`src/rtl/plru_pkg.sv`:
```
// plru_pkg: shared FSM type, default geometry and tree-index helpers for the PLRU tracker
package plru_pkg;
  typedef enum logic {IDLE, FLUSH} state_e;
  localparam int DEF_WAYS = 8;
  localparam int DEF_SETS = 16;
  function automatic int num_nodes(input int ways);
    return ways - 1;
  endfunction
  function automatic int child(input int n, input logic b);
    return 2 * n + 1 + int'(b);
  endfunction
endpackage

```
`src/rtl/plru_victim_decode.sv`:
```
// plru_victim_decode: walk a PLRU tree from the root along the node bits to the victim leaf
module plru_victim_decode
  import plru_pkg::*;
#(
  parameter int WAYS = DEF_WAYS
) (
  input  logic [num_nodes(WAYS)-1:0] tree_i,
  output logic [$clog2(WAYS)-1:0]    way_o
);
  localparam int WW = $clog2(WAYS);
  logic [WW-1:0] n;
  always_comb begin
    way_o = '0;
    n = '0;
    for (int l = 0; l < WW; l++) begin
      way_o = (way_o << 1) | WW'(tree_i[n]);
      n = WW'(child(int'(n), tree_i[n]));
    end
  end
endmodule

```
`src/rtl/plru_tracker.sv`:
```
// plru_tracker: per-set tree pseudo-LRU state with registered victim lookup and a
// one-set-per-cycle flush sequencer
module plru_tracker
  import plru_pkg::*;
#(
  parameter int WAYS = DEF_WAYS,
  parameter int SETS = DEF_SETS
) (
  input  logic                    clk,
  input  logic                    rst_n,
  input  logic                    touch_valid,
  input  logic [$clog2(SETS)-1:0] touch_set,
  input  logic [$clog2(WAYS)-1:0] touch_way,
  input  logic                    victim_req,
  input  logic [$clog2(SETS)-1:0] victim_set,
  output logic                    victim_valid,
  output logic [$clog2(WAYS)-1:0] victim_way,
  input  logic                    flush,
  output logic                    ready
);
  localparam int WW = $clog2(WAYS);
  localparam int SW = $clog2(SETS);
  localparam int NB = num_nodes(WAYS);
  state_e        state_q;
  logic [SW-1:0] cnt_q;
  logic [NB-1:0] tree_q [SETS];
  logic [NB-1:0] tree_d [SETS];
  logic [NB-1:0] touched;
  logic [NB-1:0] vtree;
  logic [WW-1:0] w;
  logic [WW-1:0] n;
  logic [WW-1:0] dec_way;
  logic          touch_acc;
  logic          victim_acc;
  assign ready      = state_q == IDLE;
  assign touch_acc  = ready && !flush && touch_valid;
  assign victim_acc = ready && !flush && victim_req;
  // A same-set touch is forwarded into the victim lookup of the same cycle
  always_comb begin
    touched = tree_q[touch_set];
    w = touch_way;
    n = '0;
    for (int l = 0; l < WW; l++) begin
      touched[n] = ~w[WW-1];
      n = WW'(child(int'(n), w[WW-1]));
      w = w << 1;
    end
    tree_d = tree_q;
    if (touch_acc) tree_d[touch_set] = touched;
    if (state_q == FLUSH) tree_d[cnt_q] = '0;
    vtree = (touch_acc && touch_set == victim_set) ? touched : tree_q[victim_set];
  end
  plru_victim_decode #(.WAYS(WAYS)) u_decode (
    .tree_i(vtree),
    .way_o (dec_way)
  );
  always_ff @(posedge clk or negedge rst_n) begin
    if (!rst_n) tree_q <= '{default: '0};
    else tree_q <= tree_d;
  end
  always_ff @(posedge clk or negedge rst_n) begin
    if (!rst_n) begin
      state_q      <= IDLE;
      cnt_q        <= '0;
      victim_valid <= 1'b0;
      victim_way   <= '0;
    end else begin
      victim_valid <= victim_acc;
      if (victim_acc) victim_way <= dec_way;
      if (state_q == IDLE) begin
        state_q <= flush ? FLUSH : IDLE;
      end else begin
        cnt_q <= cnt_q + SW'(1);
        if (cnt_q == SW'(SETS - 1)) state_q <= IDLE;
      end
    end
  end
endmodule
```
`config.mk`:
```
export PLATFORM = asap7
export DESIGN_NAME = plru_tracker
export DESIGN_NICKNAME = d
export VERILOG_FILES = /design/src/rtl/plru_pkg.sv /design/src/rtl/plru_victim_decode.sv /design/src/rtl/plru_tracker.sv
export SDC_FILE = /design/constraint.sdc
export NUM_CORES = 1
export LEC_CHECK = 0
export ABC_AREA = 1
export BUFFER_PORTS_ARGS = -buffer_cell BUFx2_ASAP7_75t_R
export CAP_MARGIN = 30
export CORE_MARGIN = 1.2
export CORE_UTILIZATION = 46
export CORNER = TC
export DETAILED_ROUTE_END_ITERATION = 8
export SYNTH_ARGS = -nofsm -noshare
export SYNTH_HDL_FRONTEND = slang
export SYNTH_HIERARCHICAL = 1
export SYNTH_MINIMUM_KEEP_SIZE = 0
export SYNTH_SLANG_ARGS = --single-unit
export TNS_END_PERCENT = 1
```
`constraint.sdc`:
```
# times in ps, capacitances in fF
create_clock -name clk -period 470 [get_ports clk]
set_input_delay 47 -clock clk [delete_from_list [all_inputs] [get_ports clk]]
set_output_delay 47 -clock clk [all_outputs]
set_load 2 [all_outputs]
```
==> out/metrics.yaml, run 1 <==
hpwl_mm: 2.34
slew_headroom_pct: 31.3
finalCritPeriodShare_pct: 87.0
drive_above_1_share_pct: 12.6
grt_max_degree: 63
overflow: 0
setup_tns_ps: 0
fill_cells: 1593
drv_cap: 0
slowest_delay_ps: 91
yosysSeqAreaShare_pct: 34.7
drt_first_iter_violations: 136
async_reset_ff_share_pct: 100
placed_cell_area_um2: 138
clk_latency_ps: 86
arrival_ps: 485
post_cts_resized: 0
routed_via_density: 7.43
ys_top_cells_by_area: "DFFASRHQNx1 35%, OAI21x1 16%, AOI21x1 15%"
drt_wl_total_mm: 3.24
start_util_pct: 46.8
status: "completed"
cts.clk_slew.worst_paths_ps: 15
worst_path_max_delay_cell: "DFFASRHQNx1"
grt_use_total_pct: 11.0
r2r_cells: 11
end_kind: "flip-flop"
critPathCapture: "victim_way[0]$_DFFE_PN0P_"
root_buffer: "BUFx4"
vias: 9344
hold_path.class: "in -> async"
rows: 62
die_w_um: 19.3
postRouteAntennaNets: 0
drt-pass1-iter-count: 4
period_needed_ps: 409
clock_sinks: 121
synth_top_area_share_pct: 34.7
cts_max_level: 4
grt_pass1_vias: 8203
yosysMostFrequentCell: "OAI21x1"
die_area_um2: 374
core-area_um2: 282
cp.depth: 11
grt_pass1_wl_mm: 4.92
leakage_nw: 104
yosys_warnings: 33
crit_chain: "NAND3x1, NOR2x1, NAND3x2, INVx2, AOI21x1, AOI21x1, INVx1, NAND3x1, NAND2x1, NOR2x2, AO21x1"
ir_drop_uv: 3030
ys.flop_type: "DFFASRHQNx1"
yosysTopAreaCell: "DFFASRHQNx1"
place_congestion: 0.602
drv_slew: 0
cp_top_family: "simple AND/OR/NAND/NOR gates"
ys_ff_latch: 121
r2r_end: "victim_way[0]$_DFFE_PN0P_"
rrSetupSlack_ps: 61
setup_violations: 0
whs_ps: 4.62
fp.dieH_um: 19.3
syn_inst: 1011
critPathMaxFanout: 8
ios: 21
cts_tree: "done"
drcViolationCount: 0
post_cts.repair.setup_buffers: 0
finalHoldViolations: 0
rsz0062_at_grt: "false"
io_buffers: 20
dpl_worst_slack_ps: 70.0
critPathKind: "reg -> reg"
fmax_mhz: 2450
antenna_cells: 0
crit_path_start_kind: "flip-flop"
syn_to_final_growth_pct: 8.54
power.density_mw_per_mm2: 7850
nNetsFinal: 1138
fin_skew_ps: 5.77
syn_area_um2: 132
syn_avg_cell_area_um2: 0.131
setup_ws_ps: 61.2
cts_buffer_depth: 2
yosysUniqueCellTypes: 28
cts_made_buffers: 17
cp.buffers_inverters: 2
synthTopCellsByCount: "185 x OAI21x1, 168 x AOI21x1, 142 x INVx1, 121 x DFFASRHQNx1, 79 x NAND2x1"
crit_start: "state_q$_DFF_PN0_"
worstPathRequired_ps: 546
post_drt_wl_per_cell_um: 2.58
r2r_start: "state_q$_DFF_PN0_"
worst_pin_slew_ps: 220
stdcell_area_um2: 143
==> routing by layer <==
layer	vias up	share of wire (%)	wire, µm	track usage [%]
M1	3418	-	-	-
M2	5391	40	1300	27.1
M3	489	50	1620	22.2
M4	46	8.2	266	2.13
M5	0	1.6	51	2.06
M6	0	0	0	0
M7	-	0	0	0
==> power by group <==
part / internal [mW] / total (mW) / switching (mW)
Sequential: 0.298 / 0.348 / 0.0501
Combinational: 0.143 / 0.429 / 0.285
Clock: 0.219 / 0.348 / 0.128
==> timing repair <==
action	in CTS	in global routing
endpoints found under the hold margin	35	0
hold buffers	3	0
setup endpoints to repair	0	0
==> state kept, by name, summed over array words and instances, names as in the netlist <==
register	cells
victim_way	3
victim_valid	1
state_q	1
cnt_q	4
tree_q	112
==> cells by family (layout without fill, tap and decap cells) <==
family | after synthesis | count (layout) | share of synthesized area [%]
xor gates and xnor gates | 8 | 8 | 0.972
DFF | 121 | 121 | 34.7
and+or+nand+nor | 230 | 230 | 16.2
other | 1 | 121 | 0.0331
buffers and inverters | 219 | 222 | 10.0
AOI/OAI and AO/OA | 432 | 432 | 38.1
==> worst min-delay path by stage <==
stage | slack [ps] | end | startpoint | depth (start not counted)
finish | 5 | tree_q[43]$_DFF_PN0_ | rst_n | 2
global route | 2 | victim_valid$_DFF_PN0_ | victim_req | 2
CTS | 1 | victim_valid$_DFF_PN0_ | victim_req | 2
detailed placement | 72 | tree_q[84]$_DFF_PN0_ | tree_q[84]$_DFF_PN0_ | 2
global placement | 72 | tree_q[84]$_DFF_PN0_ | tree_q[84]$_DFF_PN0_ | 2
floorplan | 26 | cnt_q[0]$_DFFE_PN0P_ | rst_n | 0
==> final cells by class <==
class                           instances  area, µm²  share of cell area, %
Clock buffer                           27       5.03                   3.51
Timing Repair Buffer                   46       3.88                   2.71
Clock inverter                          4      0.306                  0.214
Tap cell                              124       3.62                   2.52
Tie cell                              121       5.29                   3.69
Sequential cell                       121       45.9                   32.0
Inverter                              145       6.43                   4.49
Multi-Input combinational cell        670       72.9                   50.8
==> cell usage in the layout (no fill, tap or decap), drive strengths merged <==
cell type / n
AND3: 9
BUF: 73
XOR2: 7
XNOR2: 1
OA21: 16
NOR2: 78
OAI22: 12
AND2: 32
NAND3: 10
TIEHI: 121
OR3: 18
AOI211: 14
DFFASRHQN: 121
INV: 149
AO21: 37
NAND2: 83
AOI21: 168
OAI21: 185
==> through the flow <==
stage / power (mW) / cells / util (%)
2_1_floorplan: 0.723 / 1131 / -
3_3_place_gp: 0.778 / 1224 / 48.8
3_5_place_dp: 0.780 / 1224 / 48.8
4_1_cts: 1.13 / 1258 / 50.8
5_1_grt: 1.17 / 1258 / 50.8
6_report: 1.12 / 1258 / 50.8
==> worst register-to-register path: stages, from the launching register on <==
cell and delay (ps):
DFFASRHQNx1 91, NAND3x1 59, NOR2x1 34, NAND3x2 36, INVx2 38, AOI21x1 26, AOI21x1 31, INVx1 23
NAND3x1 13, NAND2x1 18, NOR2x2 11, AO21x1 21
(Power assumes the default switching activity.)
==> inputs of run 2 (changes only) <==
--- a/config.mk
+++ b/config.mk
@@ -12,9 +12,8 @@
 export CORE_UTILIZATION = 46
 export CORNER = TC
 export DETAILED_ROUTE_END_ITERATION = 8
+export REMOVE_ABC_BUFFERS = 1
 export SYNTH_ARGS = -nofsm -noshare
 export SYNTH_HDL_FRONTEND = slang
-export SYNTH_HIERARCHICAL = 1
-export SYNTH_MINIMUM_KEEP_SIZE = 0
 export SYNTH_SLANG_ARGS = --single-unit
 export TNS_END_PERCENT = 1
==> out/metrics.yaml, run 2 <==
dpl_worst_slack_ps: 86.7  # was 70.0 ps
async_reset_ff_share_pct: 100  # unchanged
grt_pass1_wl_mm: 5.20  # was 4.92 mm
worst_pin_slew_ps: 174  # was 220 ps
vias: 9864  # was 9344
finalCritPeriodShare_pct: 79.9  # was 87.0%
antenna_cells: 0  # unchanged
utilization_pct: 51.3  # was 50.8%
overflow: 0  # unchanged
totalPowerFinal_mw: 1.59  # was 1.12 mW
yosysMostFrequentCell: "AOI21x1"  # was OAI21x1
placed_cell_area_um2: 135  # was 138 µm²
drv_cap: 0  # unchanged
fmax_mhz: 2660  # was 2450 MHz
critPathMaxFanout: 12  # was 8
hpwl_mm: 2.50  # was 2.34 mm
ys_ff_latch: 121  # unchanged
leakage_nw: 102  # was 104 nW
drt-pass1-iter-count: 4  # unchanged
die_w_um: 19.2  # was 19.3 µm
period_needed_ps: 376  # was 409 ps
yosysTopAreaCell: "DFFASRHQNx1"  # unchanged
postRouteAntennaNets: 0  # unchanged
nNetsFinal: 1125  # was 1138
place_congestion: 0.610  # was 0.602
start_util_pct: 47.0  # was 46.8%
cts_tree: "done"  # unchanged
ir_drop_uv: 6370  # was 3030 µV
post_cts.repair.setup_buffers: 0  # unchanged
clock_sinks: 121  # unchanged
drv_slew: 0  # unchanged
fp.dieH_um: 19.2  # was 19.3 µm
ys.flop_type: "DFFASRHQNx1"  # unchanged
final_common_cell: "AOI21x1"  # was OAI21x1
syn_area_um2: 129  # was 132 µm²
stdcell_area_um2: 141  # was 143 µm²
yosysSeqAreaShare_pct: 35.5  # was 34.7%
synth_top_area_share_pct: 35.5  # was 34.7%
largest_register_ffs: 112  # unchanged
ios: 21  # unchanged
dpl.cell_count: 1208  # was 1224
grt_use_total_pct: 11.7  # was 11.0%
critPathKind: "reg -> reg"  # unchanged
yosysUniqueCellTypes: 32  # was 28
cts_buffer_depth: 2  # unchanged
largestRegisters: "tree_q (112), cnt_q (4), victim_way (3)"  # unchanged
layout_common_cells: "159 x AOI21x1, 147 x AO21x1, 121 x DFFASRHQNx1, 121 x TIEHIx1, 111 x INVx1"  # was 185 x OAI21x1, 168 x AOI21x1, 142 x INVx1
syn_inst: 987  # was 1011
status: "completed"  # unchanged
crit_path_start_kind: "flip-flop"  # unchanged
drt_wl_total_mm: 3.51  # was 3.24 mm
top_register: "tree_q"  # unchanged
drcViolationCount: 0  # unchanged
post_drt_wl_per_cell_um: 2.82  # was 2.58 µm
drt_first_iter_violations: 161  # was 136
core-area_um2: 275  # was 282 µm²
clk_latency_ps: 89  # was 86 ps
cts_max_level: 4  # unchanged
whs_ps: 1.00  # was 4.62 ps
io_buffers: 20  # unchanged
synthTopCellsByCount: "159 x AOI21x1, 147 x AO21x1, 121 x DFFASRHQNx1, 111 x INVx1, 72 x NAND2x1"  # was 185 x OAI21x1, 168 x AOI21x1, 142 x INVx1, 121 x DFFASRHQNx1, 79 x NAND2x1
hold_path.class: "in -> async"  # unchanged
cts.clk_slew.worst_paths_ps: 15  # about the same
grt_pass1_vias: 8430  # was 8203
setup_tns_ps: 0  # unchanged
drive_above_1_share_pct: 16.9  # was 12.6%
worstPathRequired_ps: 534  # was 546 ps
setup_ws_ps: 94.2  # was 61.2 ps
yosys_warnings: 1  # was 33
fin_skew_ps: 7.99  # was 5.77 ps
fin_cells: 1243  # was 1258
setup_violations: 0  # unchanged
finalHoldViolations: 0  # unchanged
post_cts_resized: 0  # unchanged
syn_to_final_growth_pct: 9.14  # was 8.54%
ys_top_cells_by_area: "DFFASRHQNx1 36%, AOI21x1 14%, AO21x1 10%"  # was DFFASRHQNx1 35%, OAI21x1 16%, AOI21x1 15%
die_area_um2: 367  # was 374 µm²
root_buffer: "BUFx4"  # unchanged
syn_avg_cell_area_um2: 0.131  # about the same
cts_hold_buf: 4  # was 3
power.density_mw_per_mm2: 11300  # was 7850 mW/mm²
end_kind: "flip-flop"  # unchanged
routed_via_density: 7.94  # was 7.43
cts_made_buffers: 17  # unchanged
arrival_ps: 439  # was 485 ps
rsz0062_at_grt: "false"  # unchanged
grt_max_degree: 53  # was 63
slew_headroom_pct: 45.5  # was 31.3%
rows: 61  # was 62
run 2: cell types whose count changed after synthesis, moves of 10 or more:
cell     delta
BUFx2      -31
BUFx3      +15
NOR2x1     -15
AND3x1     +30
INVx1      -31
OR3x1      -18
AO21x1    +110
OAI21x1   -121
AND2x2     -10
OA21x2     +29
run 2: cell type report:
cell class / count / area (µm²)
inverter: 120 / 5.45
timing repair buffer: 44 / 3.86
sequential: 121 / 45.9
tie: 121 / 5.29
multi-input combinational: 684 / 71.2
clock buffer: 29 / 5.54
tap: 122 / 3.56
fill: 1500 / 134
clock inverter: 2 / 0.175
run 2: metal layers:
metal,vias up,share of wire [%],wire length [µm],global-route usage [%]
M1,3448,-,-,-
M5,0,2.1,72,2.41
M4,59,8.6,302,2.66
M2,5749,40,1410,29.2
M7,-,0,0,0
M3,608,49,1730,23.2
M6,0,0,0,0
run 2: cells by family (layout without fill, tap and decap cells):
logic type	count (synthesis)	after routing	synth area share (%)
buffers and inverters	181	195	9.33
other	1	121	0.0339
AOI/OAI and AO/OA	452	452	37.9
xor gates and xnor gates	7	7	0.869
and+or+nand+nor	225	225	16.3
DFF	121	121	35.5
run 2: final timing paths:
kind                                             end  cells after the start  slack (ps)                 startpoint
max                            tree_q[104]$_DFF_PN0_                      6          94          state_q$_DFF_PN0_
min                             tree_q[14]$_DFF_PN0_                      2           1                      rst_n
max reg2reg                    tree_q[104]$_DFF_PN0_                      6          94          state_q$_DFF_PN0_
min reg2reg                victim_way[1]$_DFFE_PN0P_                      1          57  victim_way[1]$_DFFE_PN0P_
max in group asynchronous       tree_q[43]$_DFF_PN0_                      3         345                      rst_n
min in group clk                tree_q[70]$_DFF_PN0_                      3           9               touch_way[2]
run 2: critical path: stages (launching register included):
cell and delay, ps:
DFFASRHQNx1 78, AND3x1 59, BUFx3 45, AND3x1 66, INVx1 48, AO21x1 35
AOI21x1 13
run 2: power breakdown:
part	switching, mW	leakage, nW	internal (mW)
logic	0.365	75.3	0.267
clock network	0.129	8.34	0.241
registers	0.151	18.1	0.440
total	0.645	102	0.948
==> inputs of run 3 (changes only) <==
==> constraint.sdc (replaced) <==
# times in ps, capacitances in fF
create_clock -name clk -period 360 [get_ports clk]
set_input_delay 36 -clock clk [delete_from_list [all_inputs] [get_ports clk]]
set_output_delay 36 -clock clk [all_outputs]
set_load 2 [all_outputs]
==> out/metrics.yaml, run 3 (synthesis results as in run 2) <==
status: "completed"  # unchanged
die_w_um: 19.2  # unchanged
intPower_mw: 1.25  # was 948 µW
switching_share_pct: 40.4  # was 40.5%
die_area_um2: 367  # unchanged
critPathCapture: "victim_way[0]$_DFFE_PN0P_"  # was tree_q[104]$_DFF_PN0_
setup_tns_ps: 0  # unchanged
final_common_cell: "AOI21x1"  # unchanged
ir_drop_uv: 7660  # was 6370 µV
arrival_ps: 375  # was 439 ps
leakage_nw: 108  # was 102 nW
finalHoldViolations: 0  # unchanged
rrSetupSlack_ps: 51  # was 94 ps
drt-pass1-iter-count: 3  # was 4
post_cts_resized: 0  # unchanged
root_buffer: "BUFx4"  # unchanged
drv_slew: 0  # unchanged
end_kind: "flip-flop"  # unchanged
p_sw_uw: 851  # was 645 µW
cts_buffer_depth: 2  # unchanged
nNetsFinal: 1163  # was 1125
cts_tree: "done"  # unchanged
vias: 9917  # was 9864
rows: 61  # unchanged
core-area_um2: 275  # unchanged
top_register: "tree_q"  # unchanged
r2r_start: "state_q$_DFF_PN0_"  # unchanged
largestRegisters: "tree_q (112), cnt_q (4), victim_way (3)"  # unchanged
cts_max_level: 4  # unchanged
crit_path_start_kind: "flip-flop"  # unchanged
syn_to_final_growth_pct: 12.0  # was 9.14%
grt_pass1_vias: 8540  # was 8430
postRouteAntennaNets: 0  # unchanged
antenna_cells: 0  # unchanged
rsz0062_at_grt: "false"  # unchanged
drt_first_iter_violations: 213  # was 161
overflow: 0  # unchanged
drv_cap: 0  # unchanged
crit_start: "state_q$_DFF_PN0_"  # unchanged
utilization_pct: 52.6  # was 51.3%
critPathKind: "reg -> reg"  # unchanged
fmax_mhz: 3230  # was 2660 MHz
finalCritPeriodShare_pct: 85.9  # was 79.9%
setup_violations: 0  # unchanged
hold_path.class: "in -> async"  # unchanged
clk_latency_ps: 89  # about the same
start_util_pct: 47.0  # unchanged
fill_cells: 1496  # was 1500
cts.clk_slew.worst_paths_ps: 15  # about the same
hpwl_mm: 2.60  # was 2.50 mm
fin_skew_ps: 8.22  # was 7.99 ps
grt_pass1_wl_mm: 5.24  # was 5.20 mm
fp.dieH_um: 19.2  # unchanged
pwr-share-comb_pct: 40.8  # was 39.7%
drive_above_1_share_pct: 19.6  # was 16.9%
slew_headroom_pct: 50.4  # was 45.5%
drcViolationCount: 0  # unchanged
ios: 21  # unchanged
largest_register_ffs: 112  # unchanged
pwr-share-seq_pct: 36.2  # was 37.1%
period_needed_ps: 309  # was 376 ps
io_buffers: 20  # unchanged
post_drt_wl_per_cell_um: 2.78  # was 2.82 µm
power.density_mw_per_mm2: 14600  # was 11300 mW/mm²
routed_via_density: 7.74  # was 7.94
clock_sinks: 121  # unchanged
r2r_end: "victim_way[0]$_DFFE_PN0P_"  # was tree_q[104]$_DFF_PN0_
worstPathRequired_ps: 425  # was 534 ps
totalPowerFinal_mw: 2.11  # was 1.59 mW
place_congestion: 0.631  # was 0.610
cts_made_buffers: 17  # unchanged
grt_max_degree: 39  # was 53
worst_pin_slew_ps: 159  # was 174 ps
drt_wl_total_mm: 3.56  # was 3.51 mm
layout_common_cells: "159 x AOI21x1, 147 x AO21x1, 121 x DFFASRHQNx1, 121 x TIEHIx1, 111 x INVx1"  # unchanged
critPathMaxFanout: 4  # was 12
whs_ps: 0.0925  # was 1.00 ps
grt_use_total_pct: 11.8  # was 11.7%
r2r_cells: 10  # was 6
clock_power_share_pct: 23.0  # was 23.2%
[run 3: changes by cell type in the layout (fill, tap and decap cells not counted), sizes merged]
cell / change
BUF: +38
[run 3: power by group through the flow]
stage,Clock [mW],Combinational (mW),Sequential [mW]
after global routing,0.499,0.900,0.773
after global placement,0,0.844,0.768
after floorplan,0,0.684,0.724
after CTS,0.486,0.855,0.760
final,0.483,0.859,0.763
after detailed placement,0,0.852,0.764
[run 3: worst min-delay path by stage]
| stage | from | to | cells after the start |
|---|---|---|---|
| floorplan | rst_n | cnt_q[0]$_DFFE_PN0P_ | 0 |
| detailed placement | victim_way[1]$_DFFE_PN0P_ | victim_way[1]$_DFFE_PN0P_ | 1 |
| global placement | victim_way[1]$_DFFE_PN0P_ | victim_way[1]$_DFFE_PN0P_ | 1 |
| global route | victim_req | victim_valid$_DFF_PN0_ | 3 |
| CTS | victim_req | victim_valid$_DFF_PN0_ | 3 |
| finish | rst_n | tree_q[41]$_DFF_PN0_ | 4 |
[run 3: final cells by class]
| class | count | area [µm²] | share of cell area [%] |
|---|---|---|---|
| Clock inverter | 2 | 0.175 | 0.121 |
| Clock buffer | 29 | 5.54 | 3.83 |
| Timing Repair Buffer | 82 | 7.61 | 5.26 |
| Sequential cell | 121 | 45.9 | 31.7 |
| Inverter | 120 | 5.45 | 3.77 |
| Tie cell | 121 | 5.29 | 3.66 |
| Multi-Input combinational cell | 684 | 71.2 | 49.2 |
| Tap cell | 122 | 3.56 | 2.46 |
[run 3: worst max-delay path: stages (launching register included)]
cell and delay [ps]:
DFFASRHQNx1 60, AND3x1 41, AND2x2 31, NAND2x2 17, INVx2 20, AOI21x1 13, AOI21x1 31, OAI21x1 24
AOI21x1 17, OAI21x1 15, NAND2x2 12
[run 3: repair_timing]
item | 4_1_cts | 5_1_grt
hold endpoints to repair | 40 | 0
hold buffers | 7 | 0
setup buffers | 0 | 0
[run 3: metal layers]
metal	routed length, µm	up-vias	global-route usage (%)	share of wire [%]
M5	69	0	2.37	1.9
M1	-	3524	-	-
M6	0	0	0	0
M4	328	51	2.61	9.2
M3	1750	629	23.7	49
M2	1410	5713	29.2	40
M7	0	-	0	0
[run 3: metrics by stage]
stage	setup WS [ps]	instance area, µm²	std cells
6_report	50.7	145	1281
3_3_place_gp	22.2	138	1243
4_1_cts	54.4	145	1281
2_1_floorplan	11.6	128	1046
5_1_grt	41.8	145	1281
3_5_place_dp	18.1	138	1243
